--- src/rtl/serial_addsub_pkg.sv ---
// ============================================================================
// Module   : serial_addsub_pkg
// Purpose  : Shared state encoding and sizing helpers for serial_addsub.
// Revision : 1.0 - initial release
// ============================================================================
`default_nettype none

package serial_addsub_pkg;

  typedef enum logic [0:0] {
    IDLE = 1'b0,
    RUN  = 1'b1
  } state_t;

  // Bit-counter width; WIDTH is at least 2, so this is never zero.
  function automatic int cnt_width(input int width);
    return (width > 1) ? $clog2(width) : 1;
  endfunction

endpackage

`default_nettype wire

--- src/rtl/serial_addsub_fa_cell.sv ---
// ============================================================================
// Module   : fa_cell
// Purpose  : Single-bit full adder used as the arithmetic core of serial_addsub.
// Revision : 1.0 - initial release
// ============================================================================
`default_nettype none

module fa_cell (
  input  logic a,
  input  logic b,
  input  logic cin,
  output logic sum,
  output logic cout
);

  logic w_p;

  assign w_p  = a ^ b;
  assign sum  = w_p ^ cin;
  assign cout = (a & b) | (cin & w_p);

endmodule

`default_nettype wire

--- src/rtl/serial_addsub.sv ---
// ============================================================================
// Module   : serial_addsub
// Purpose  : Bit-serial WIDTH-bit adder/subtractor, LSB first, one bit per clk.
// Revision : 1.0 - initial release
// ============================================================================
`default_nettype none

module serial_addsub
  import serial_addsub_pkg::*;
#(
  parameter int WIDTH = 8
) (
  input  logic             clk,
  input  logic             rst,
  input  logic             start,
  input  logic             sub,
  input  logic [WIDTH-1:0] a,
  input  logic [WIDTH-1:0] b,
  output logic             busy,
  output logic             done,
  output logic [WIDTH-1:0] result,
  output logic             cout,
  output logic             overflow
);

  localparam int             c_CW   = cnt_width(WIDTH);
  localparam logic [c_CW-1:0] c_LAST = c_CW'(WIDTH - 1);

  state_t            r_state;
  state_t            w_state_nxt;
  logic              w_load;
  logic              w_step;
  logic              w_last;
  logic [WIDTH-1:0]  r_a;
  logic [WIDTH-1:0]  r_b;
  logic              r_carry;
  logic [c_CW-1:0]   r_cnt;
  logic              w_sum;
  logic              w_co;

  fa_cell u_fa (
    .a    (r_a[0]),
    .b    (r_b[0]),
    .cin  (r_carry),
    .sum  (w_sum),
    .cout (w_co)
  );

  always_ff @(posedge clk) begin
    if (rst) begin
      r_state <= IDLE;
    end else begin
      r_state <= w_state_nxt;
    end
  end

  always_comb begin
    w_state_nxt = r_state;
    w_load      = 1'b0;
    w_step      = 1'b0;
    w_last      = 1'b0;
    case (r_state)
      IDLE: begin
        if (start) begin
          w_load      = 1'b1;
          w_state_nxt = RUN;
        end
      end
      RUN: begin
        w_step = 1'b1;
        if (r_cnt == c_LAST) begin
          w_last      = 1'b1;
          w_state_nxt = IDLE;
        end
      end
      default: w_state_nxt = IDLE;
    endcase
  end

  // Subtraction is a + ~b + 1: B is inverted on load and the +1 rides in on the carry.
  always_ff @(posedge clk) begin
    if (rst) begin
      r_a      <= '0;
      r_b      <= '0;
      r_carry  <= 1'b0;
      r_cnt    <= '0;
      busy     <= 1'b0;
      done     <= 1'b0;
      result   <= '0;
      cout     <= 1'b0;
      overflow <= 1'b0;
    end else begin
      done <= 1'b0;
      if (w_load) begin
        r_a     <= a;
        r_b     <= sub ? ~b : b;
        r_carry <= sub;
        r_cnt   <= '0;
        busy    <= 1'b1;
      end else if (w_step) begin
        r_a     <= r_a >> 1;
        r_b     <= r_b >> 1;
        result  <= {w_sum, result[WIDTH-1:1]};
        r_carry <= w_co;
        r_cnt   <= r_cnt + c_CW'(1);
        if (w_last) begin
          cout     <= w_co;
          overflow <= r_carry ^ w_co;
          done     <= 1'b1;
          busy     <= 1'b0;
        end
      end
    end
  end

endmodule

`default_nettype wire

--- config.mk ---
export PLATFORM = asap7
export DESIGN_NAME = serial_addsub
export DESIGN_NICKNAME = d
export VERILOG_FILES = /design/src/rtl/serial_addsub_pkg.sv /design/src/rtl/serial_addsub_fa_cell.sv /design/src/rtl/serial_addsub.sv
export SDC_FILE = /design/constraint.sdc
export NUM_CORES = 1
export LEC_CHECK = 0
export BUFFER_PORTS_ARGS = -buffer_cell BUFx3_ASAP7_75t_R
export CORE_MARGIN = 1
export CORE_UTILIZATION = 50
export CORNER = BC
export DETAILED_ROUTE_END_ITERATION = 10
export GPL_TIMING_DRIVEN = 0
export PLACE_DENSITY_LB_ADDON = 0.12
export REMOVE_ABC_BUFFERS = 1
export SLEW_MARGIN = 25
export SYNTH_ARGS = -nofsm -noshare
export SYNTH_HDL_FRONTEND = slang
export SYNTH_SLANG_ARGS = --single-unit
export TNS_END_PERCENT = 1
--- constraint.sdc ---
# times in ps, capacitances in fF
create_clock -name clk -period 140 [get_ports clk]
set_input_delay 28 -clock clk [delete_from_list [all_inputs] [get_ports clk]]
set_output_delay 28 -clock clk [all_outputs]
set_load 1 [all_outputs]
Word level (Yosys, flattened, before mapping)
Index checks and enable logic that the tools add are counted.
{"block": "word_totals", "inputBits": 20, "reg_bits": 33}
{"block": "op_classes", "n_bitwise": 10, "n_reduce_logical": 7, "mux": 18, "add_sub_neg": 1, "n_eq_ne": 1}
{"operator": "$mux W8", "n": 5}
{"operator": "$mux W1", "n": 12}
{"operator": "$not A8 Y8", "n": 1}
{"operator": "$reduce_and A2 Y1", "n": 2}
{"operator": "$reduce_bool A2 Y1", "n": 2}
{"operator": "$add A3 B1 Y3 const B", "n": 1}
{"operator": "$eq A3 B3 Y1 const B", "n": 1}
{"operator": "$not A1 Y1", "n": 3}
{"operator": "$reduce_and A3 Y1", "n": 1}
{"operator": "$reduce_or A3 Y1", "n": 1}
{"operator": "$xor A1 B1 Y1", "n": 3}
{"operator": "$and A1 B1 Y1", "n": 2}
{"operator": "$pmux W1 S2", "n": 1}
{"operator": "$reduce_or A2 Y1", "n": 1}
{"operator": "$or A1 B1 Y1", "n": 1}

Logic depth before layout (Yosys ltp)
Gate-level depths: netlist (run 1).
{"block": "logic_depth", "word_depth": 6, "depth_mapped": 5, "mapped_depth_nobuf": 4}

Modules after synthesis
Synthesis (run 1) repeated with hierarchy kept, for this count alone.
{"block": "hier_totals", "hier_cells": 173, "area_unflattened_um2": 23.445}
{"module": "serial_addsub", "area_per_inst_um2": 23.095, "seq_area_each_um2": 9.623, "n_inst": 1, "cells_per_inst": 170}
{"module": "fa_cell", "area_per_inst_um2": 0.350, "seq_area_each_um2": 0.000, "n_inst": 1, "cells_per_inst": 3}

Worst setup path before layout (run 1)
Ideal clock, no wire load.
{"block": "synth_timing", "path_kind": "register -> register", "from": "register r_carry", "to": "register overflow", "synth_period_minus_slack_ps": 142.8, "arrival_time_ps": 127.7, "setup_ps": 15.2, "n_path_buf": 0, "stages_incl_launch_ff": 5, "slack_ps": -2.8, "path_cell_list": "DFFHQNx1 INVx1 FAx1 XOR2x2 OA211x2"}
{"block": "synth_via", "elab_chain_cells": 3}
{"item": "from (decl)", "line_no": "serial_addsub.sv:36", "source": "logic r_carry;"}
{"item": "from (signal assigned)", "line_no": "serial_addsub.sv:97", "source": "r_carry <= sub;"}
{"item": "from (signal assigned)", "line_no": "serial_addsub.sv:104", "source": "r_carry <= w_co;"}
{"item": "$and A1 B1 Y1", "line_no": "serial_addsub_fa_cell.sv:20", "source": "assign cout = (a & b) | (cin & w_p);"}
{"item": "$or A1 B1 Y1", "line_no": "serial_addsub_fa_cell.sv:20"}
{"item": "$xor A1 B1 Y1 *", "line_no": "serial_addsub.sv:108", "source": "overflow <= r_carry ^ w_co;"}
{"item": "to (signal assigned)", "line_no": "serial_addsub.sv:108"}
{"item": "to (decl)", "line_no": "serial_addsub.sv:23", "source": "output logic overflow"}
Every way passes the cells marked *; elsewhere a longest branch is shown, timed or not.
A chain may end at the register's enable or synchronous reset.

Worst setup path in the final report (run 1)
{"block": "layout_timing", "from": "register r_state", "to": "register overflow"}
{"block": "layout_via", "elab_chain_cells": 3, "elab_cells_between_ends": 5, "classes_between": "mux (3); bitwise (1); reduce/logical (1)"}
{"item": "from (decl)", "line_no": "serial_addsub.sv:29", "source": "state_t r_state;"}
{"item": "from (signal assigned)", "line_no": "serial_addsub.sv:53", "source": "r_state <= w_state_nxt;"}
{"item": "$mux W1", "line_no": "serial_addsub.sv:62", "source": "case (r_state)"}
{"item": "$not A1 Y1 (no line)"}
{"item": "$reduce_and A3 Y1 (no line) *"}
Marks and branches as above.

==> run summary, run 1 <==
WL final = 356 um
CTS Buffer Depth = 2
Critical R2R Launch = r_state
Worst-skew pair later-pin latency = 36 ps
Leading cell type by number of instances after synthesis = DFFHQNx1
Die width = 8.82 um
Port bufs = 31
M4 wire len = 33 um
Clock Skew = 2.31 ps
Hold-fix buffers at CTS = 0
Part of the cycle the worst path needs = 99.9%
Max VDD drop = 0.00579 V
Main synth FF type = DFFHQNx1
Synth top cells by count = 33 x DFFHQNx1, 32 x NAND2x1, 28 x OA211x2
Fraction of layout cells with a size suffix above 1 = 43.1%
Fraction of registers with async set/reset = 0%
Initial DRC Count = 43
Critical path startpoint = r_state
Synth Register Bits = 33
Via/cell ratio = 6.21
Reg clk slew, reported paths = 20 ps
HP Class = in -> reg
Slew Limit Fails = 0
Hold Crit Start = rst
YS warnings = 1
Total power = 765 uW
WP data arrival = 171 ps
Row cnt = 24
Synthesized area = 23.2 um^2
Worst-path fanout max = 6
M2 WL = 122 um
Worst-margin pin slew = 80.6 ps
Largest area contributor in the netlist = DFFHQNx1
Vias in the first global route = 1469
Final cell count without fillers = 245
Fin nets = 219
Largest net degree at the start of global routing = 38
First-pass GRT wire length = 615 um
CTS Buf Count = 5
Final Hold Violating Endpoints = 0
Top-area cell type share of the netlist area = 41.4%
Kind of critical path = reg -> reg
DRC errors left = 0
Core Footprint = 43.7 um^2
Root buffer cell = BUFx2
Htree depth = 2
Cell Pwr Density = 28100 nW/um^2
Peak Freq = 7150 MHz
Maxcap violations = 0
Io pins = 32
Hold slack = 7.59 ps
Lkg Pwr = 0.0165 uW
DIE HEIGHT = 8.82 um
DRT Pass-1 Iters = 2
P&R area growth vs syn = 17.1%
Unrepaired setup endpoints after global routing = yes
Final setup viols = 0
CP required = 171 ps
Top post-synthesis cells by area = DFFHQNx1 41%, OA211x2 14%, NAND2x1 12%
Routed len/inst = 1.45 um
Total gr overflow = 0
Yosys cell types = 21
Min cycle time layout = 140 ps
RePlAce Congestion = 0.481
Placed Cells = 234
Antenna-violating nets left = 0
Startpoint class of the critical path = register
Crit end category = register
Post-synthesis instance total = 169
Die ar. = 77.7 um^2
Tot GR Track Use = 6.18%
Synth Area per Inst = 0.137 um^2
CTS tree = done
Outcome = finished clean
# diodes = 0
Routed vias = 1521
DP Wirelength = 238 um
Clk sinks = 33
Initial core utilization = 53.1%
Wire length on M3 = 176 um
Sequential share of the synthesized area = 41.4%
Reg2Reg Setup Slack = 0.1 ps
Slew headroom = 74.8%
-- through the flow --
stage               setup TNS [ps]  utilization (%)  cell area (um^2)  setup WS (ps)
finish                           0             62.2              27.2         0.0969
global route                 -9.08             62.2              27.2          -3.78
CTS                              0             62.2              27.2          0.861
detailed placement           -2647             59.4              26.0           -129
global placement             -2547             59.4              26.0           -126
floorplan                    -1720                -              21.9          -92.7
-- cells by family (layout without fill, tap and decap cells) --
| family | after synthesis | after routing | synth area share, % |
|---|---|---|---|
| AOI/OAI and AO/OA | 46 | 46 | 25.1 |
| xor gates and xnor gates | 10 | 10 | 6.91 |
| adders and majority gates | 1 | 1 | 0.879 |
| buffers and inverters | 40 | 68 | 10.9 |
| DFF | 33 | 33 | 41.4 |
| and+or+nand+nor | 39 | 39 | 14.8 |
-- power breakdown --
group	internal, uW	leakage, uW	switching, uW	total [uW]
clock network	96.3	0.000446	111	207
registers	385	0.00541	15.2	400
logic	86.2	0.0106	71.6	158
-- state kept, by name (all words and copies together) (netlist names) --
| register | cells |
|---|---|
| overflow | 1 |
| r_carry | 1 |
| done | 1 |
| r_cnt | 3 |
| busy | 1 |
| result | 8 |
| cout | 1 |
| r_b | 8 |
| r_state | 1 |
| r_a | 8 |
-- placed cells by master, fill, tap and decap left out, types with 2 or more instances in the layout --
master / count
BUFx6f: 2
OR3x1: 3
XNOR2x2: 8
DFFHQNx1: 32
AOI211x1: 8
AO32x1: 7
AOI21x1: 3
NAND2x1: 32
BUFx3: 34
OA211x2: 28
BUFx2: 5
INVx1: 24
XOR2x2: 2
-- routing by layer --
layer | global-route usage (%) | vias to the layer above | part of all wire, %
M4 | 3.35 | 25 | 9.3
M1 | - | 623 | -
M2 | 12.2 | 806 | 34
M3 | 11.8 | 67 | 49
M6 | 0 | 0 | 0
M5 | 3.01 | 0 | 6.5
M7 | 0 | - | 0
-- area by class of cell --
class                   instances  area [um^2]
inverters                      26         1.18
multi-input cells              96         11.1
repair buffers                 36         3.27
fillers                       238         16.5
clock buffers                   6        0.598
flip-flops and latches         33         9.65
well taps                      48         1.40
-- path summary, 6_finish.rpt --
kind | to | cells after the start
worst max-delay path | overflow | 3
worst min-delay path | busy | 2
worst max register to register | overflow | 3
worst min register to register | r_a[1] | 1
-- worst max-delay path, cell delays in order, from the launching register on --
cell and delay [ps]:
DFFHQNx3 60, OR4x2 44, NAND2x1 10, OA211x2 20
-- timing repair --
action                                  4_1_cts  5_1_grt
endpoints found under the setup margin       33        4
resized for setup                             5        0
pin swaps                                     2        0
setup buffers                                 5        0
Power figures use the tool's default switching activity.
==> run 2, diff against run 1 <==
--- a/config.mk
+++ b/config.mk
@@ -12,6 +12,7 @@
 export DETAILED_ROUTE_END_ITERATION = 10
 export GPL_TIMING_DRIVEN = 0
 export PLACE_DENSITY_LB_ADDON = 0.12
+export RECOVER_POWER = 50
 export REMOVE_ABC_BUFFERS = 1
 export SLEW_MARGIN = 25
 export SYNTH_ARGS = -nofsm -noshare
==> run summary, run 2 (synthesis gave the netlist of run 1 again) <==
WL final = 356 um (unchanged)
Top Family by Delay on Critical Path = flip-flops
Outcome = finished clean
Hold Path Cell Cnt = 2 (unchanged)
Cell chain of the critical path = OR4x2, NAND2x1, OA211x2
Final Hold Violating Endpoints = 0 (unchanged)
Via/cell ratio = 6.21 (unchanged)
Fin util = 62.1% (about the same)
Port bufs = 31 (unchanged)
Die width = 8.82 um (unchanged)
Clk sinks = 33 (unchanged)
Initial core utilization = 53.1% (unchanged)
CP required = 171 ps (about the same)
Total gr overflow = 0 (unchanged)
Slew headroom = 74.8% (unchanged)
Most common cell after layout, fill and taps aside = BUFx3
Crit end category = register
Critical path buffer and inverter count = 0 (unchanged)
DIE HEIGHT = 8.82 um (unchanged)
Vias in the first global route = 1469 (unchanged)
Clock Skew = 2.31 ps (unchanged)
Core Footprint = 43.7 um^2 (unchanged)
Kind of critical path = reg -> reg
Fin nets = 219 (unchanged)
Largest net degree at the start of global routing = 38 (unchanged)
Routed len/inst = 1.45 um (unchanged)
Io pins = 32 (unchanged)
Initial DRC Count = 43 (unchanged)
Multi-input gate area = 11.1 um^2 (unchanged)
Part of the cycle the worst path needs = 99.9% (unchanged)
# diodes = 0 (unchanged)
Reg clk slew, reported paths = 20 ps (about the same)
Startpoint class of the critical path = register
CTS Buf Count = 5 (unchanged)
Maxcap violations = 0 (unchanged)
Worst-path fanout max = 6 (unchanged)
Wire length on M3 = 176 um (unchanged)
Max VDD drop = 0.00579 V (unchanged)
DRT Pass-1 Iters = 2 (unchanged)
CTS Buffer Depth = 2 (unchanged)
Final setup viols = 0 (unchanged)
Routed vias = 1521 (unchanged)
# fillers = 239 (+0.42%)
Worst-skew pair later-pin latency = 36 ps (about the same)
DRC errors left = 0 (unchanged)
Fraction of layout cells with a size suffix above 1 = 43.1% (unchanged)
M2 WL = 122 um (unchanged)
RePlAce Congestion = 0.481 (unchanged)
Die ar. = 77.7 um^2 (unchanged)
P&R area growth vs syn = 17.0% (about the same)
Final cell count without fillers = 245 (unchanged)
Placed Cells = 234 (unchanged)
Hold-fix buffers at CTS = 0 (unchanged)
Top sig layer = M5
M4 wire len = 33 um (unchanged)
Placement Setup Slack = -129 ps (unchanged)
CTS tree = done
Post-route setup slack = 0.0969 ps (unchanged)
Worst-margin pin slew = 80.6 ps (unchanged)
Tot GR Track Use = 6.18% (unchanged)
Slowest CP cell = DFFHQNx3
Commonest cells after routing, fill and taps aside = 33 x BUFx3, 32 x NAND2x1, 32 x DFFHQNx1, 28 x OA211x2, 24 x INVx1
Htree depth = 2 (unchanged)
Row cnt = 24 (unchanged)
Largest stage delay, worst path = 60 ps (about the same)
Worst-case reg-to-reg path depth = 3 (unchanged)
HP Class = in -> reg
Antenna-violating nets left = 0 (unchanged)
Root buffer cell = BUFx2
Unrepaired setup endpoints after global routing = yes
Peak Freq = 7150 MHz (unchanged)
DP Wirelength = 238 um (unchanged)
First-pass GRT wire length = 615 um (unchanged)
Storage cell area = 9.65 um^2 (unchanged)
WP data arrival = 171 ps (about the same)
Min cycle time layout = 140 ps (unchanged)
Lkg Pwr = 0.0165 uW (-0.21%)
Slew Limit Fails = 0 (unchanged)
Largest registers = r_a x8, r_b x8, result x8
Cell Pwr Density = 28200 nW/um^2 (about the same)
CP Depth = 3 (unchanged)
-- run 2: cell count changes in the layout (fill, tap and decap cells not counted) --
cell   previous run  this run
BUFx3            34        33
BUFx2             5         6
-- run 2: path summary, 6_finish.rpt --
check | endpoint | slack (ps) | start
worst max register to register | overflow | 0.1 | r_state
worst min-delay path | busy | 8 | rst
worst max-delay path | overflow | 0.1 | r_state
worst min register to register | r_a[1] | 41 | r_a[2]
-- run 2: per-layer routing --
layer  track usage [%]  vias up
M7                   0        -
M1                   -      623
M6                   0        0
M3                11.8       67
M4                3.35       25
M5                3.01        0
M2                12.2      806
-- run 2: final cells by class --
cell class,instances,area share (%)
multi-input cells,96,40.8
repair buffers,36,12.0
well taps,48,5.15
clock buffers,6,2.20
inverters,26,4.35
flip-flops and latches,33,35.5
-- run 2: repair_timing --
item                                    4_1_cts  5_1_grt
endpoints found under the setup margin       33        4
gates resized for setup                       5        0
pin swaps                                     2        0
setup buffers                                 5        0
-- run 2: where the power goes --
| group | switching [uW] | internal [uW] |
|---|---|---|
| registers | 15.2 | 385 |
| clock network | 111 | 96.3 |
| logic | 71.6 | 86.2 |
| total | 198 | 567 |
-- run 2: through the flow --
step                cell area (um^2)  hold slack [ps]  setup TNS (ps)  total power (uW)
finish                          27.2             7.59               0               765
global route                    27.2             5.66           -9.08               787
CTS                             27.2             6.78               0               770
detailed placement              26.0             40.0           -2647               567
global placement                26.0             40.1           -2547               564
floorplan                       21.9             22.7           -1720               516
==> run 3, diff against run 2 <==
--- a/config.mk
+++ b/config.mk
@@ -14,6 +14,7 @@
 export PLACE_DENSITY_LB_ADDON = 0.12
 export RECOVER_POWER = 50
 export REMOVE_ABC_BUFFERS = 1
+export SETUP_SLACK_MARGIN = 10.0
 export SLEW_MARGIN = 25
 export SYNTH_ARGS = -nofsm -noshare
 export SYNTH_HDL_FRONTEND = slang
==> run summary, run 3 (synthesis gave the netlist of run 1 again) <==
Clk sinks = 33 (unchanged)
Placed Cells = 234 (unchanged)
Largest registers = r_a x8, r_b x8, result x8
Antenna-violating nets left = 0 (unchanged)
Total power = 766 uW (about the same)
Commonest cells after routing, fill and taps aside = 33 x BUFx3, 32 x DFFHQNx1, 31 x NAND2x1, 28 x OA211x2, 22 x INVx1
Fin util = 62.3% (+0.20 points)
Cell chain of the critical path = BUFx6f, OA211x2, AOI211x1
WP data arrival = 165 ps (-5 ps)
Largest net degree at the start of global routing = 38 (unchanged)
Crit end category = register
Part of the cycle the worst path needs = 100% (about the same)
DRC errors left = 0 (unchanged)
Reg clk slew, reported paths = 20 ps (about the same)
Slowest CP cell = DFFHQNx3
CTS tree = done
CP Depth = 3 (unchanged)
Min cycle time layout = 140 ps (+0.0806 ps)
Startpoint class of the critical path = register
Slew Limit Fails = 0 (unchanged)
Unrepaired setup endpoints after global routing = yes
Tot GR Track Use = 6.18% (unchanged)
Root buffer cell = BUFx2
Hold-fix buffers at CTS = 0 (unchanged)
# diodes = 0 (unchanged)
Htree depth = 2 (unchanged)
First-pass GRT wire length = 615 um (unchanged)
Largest stage delay, worst path = 60 ps (about the same)
Initial DRC Count = 41 (-4.7%)
WL final = 354 um (-0.56%)
Critical path buffer and inverter count = 1 (+1)
Worst-path fanout max = 17 (+11)
Lkg Pwr = 0.0166 uW (+0.63%)
Peak Freq = 7140 MHz (about the same)
Core Footprint = 43.7 um^2 (unchanged)
Cell Pwr Density = 28100 nW/um^2 (-0.24%)
Max VDD drop = 0.00580 V (+0.12%)
Outcome = finished clean
Maxcap violations = 0 (unchanged)
HP Class = in -> reg
Post-route setup slack = 0.0163 ps (-0.0806 ps)
Hold Path Cell Cnt = 2 (unchanged)
CP required = 165 ps (-5 ps)
DP Wirelength = 238 um (unchanged)
Fraction of layout cells with a size suffix above 1 = 44.7% (+1.5 points)
Port bufs = 31 (unchanged)
Routed vias = 1504 (-1.1%)
Top Family by Delay on Critical Path = flip-flops
Initial core utilization = 53.1% (unchanged)
Row cnt = 24 (unchanged)
Worst-case reg-to-reg path depth = 3 (unchanged)
Total gr overflow = 0 (unchanged)
Die width = 8.82 um (unchanged)
RePlAce Congestion = 0.481 (unchanged)
DIE HEIGHT = 8.82 um (unchanged)
Final cell count without fillers = 245 (unchanged)
Kind of critical path = reg -> reg
Final TNS setup = 0 ps (unchanged)
Worst-skew pair later-pin latency = 36 ps (about the same)
Routed len/inst = 1.44 um (-0.56%)
Io pins = 32 (unchanged)
Vias in the first global route = 1469 (unchanged)
Slew headroom = 74.6% (-0.26 points)
Fin nets = 219 (unchanged)
Reg2Reg Setup Slack = 0.02 ps (about the same)
P&R area growth vs syn = 17.4%
Die ar. = 77.7 um^2 (unchanged)
Clock Skew = 2.44 ps (+0.128 ps)
Final Hold Violating Endpoints = 0 (unchanged)
Most common cell after layout, fill and taps aside = BUFx3
Worst-margin pin slew = 81.4 ps (+0.846 ps)
Final setup viols = 0 (unchanged)
CTS Buffer Depth = 2 (unchanged)
Via/cell ratio = 6.14 (-1.1%)
DRT Pass-1 Iters = 3 (+1)
Placement Setup Slack = -129 ps (unchanged)
CTS Buf Count = 5 (unchanged)
==> run 3: final timing paths <==
check	from	end
max	r_state	r_carry
min	rst	busy
max reg2reg	r_state	r_carry
min reg2reg	r_a[2]	r_a[1]
==> run 3: timing repair <==
item,in CTS,in global routing
setup endpoints to repair,39,37
gates resized for setup,5,3
setup buffers,5,0
pin swaps,2,0
gates cloned,0,0
==> run 3: where the power goes <==
| group | internal (uW) | switching, uW |
|---|---|---|
| combinational | 86.6 | 72.1 |
| clock | 96.3 | 110 |
| sequential | 385 | 15.6 |
| total | 568 | 198 |
==> run 3: layout make-up <==
| cell class | instances | area [um^2] |
|---|---|---|
| fill | 238 | 16.5 |
| tap | 48 | 1.40 |
| inverter | 26 | 1.21 |
| multi-input combinational | 96 | 11.2 |
| timing repair buffer | 36 | 3.25 |
| clock buffer | 6 | 0.598 |
| sequential | 33 | 9.65 |
==> run 3: per-layer routing <==
metal / up-vias / routed length [um] / global-route usage [%]
M2: 791 / 122 / 12.2
M4: 25 / 32 / 3.35
M3: 65 / 175 / 11.8
M6: 0 / 0 / 0
M5: 0 / 23 / 3.01
M7: - / 0 / 0
M1: 623 / - / -
==> run 3: stage by stage <==
stage | cell area (um^2) | hold slack [ps]
after global routing | 27.3 | 5.66
after floorplan | 21.9 | 22.7
after CTS | 27.2 | 6.78
final | 27.3 | 7.51
after global placement | 26.0 | 40.1
after detailed placement | 26.0 | 40.0
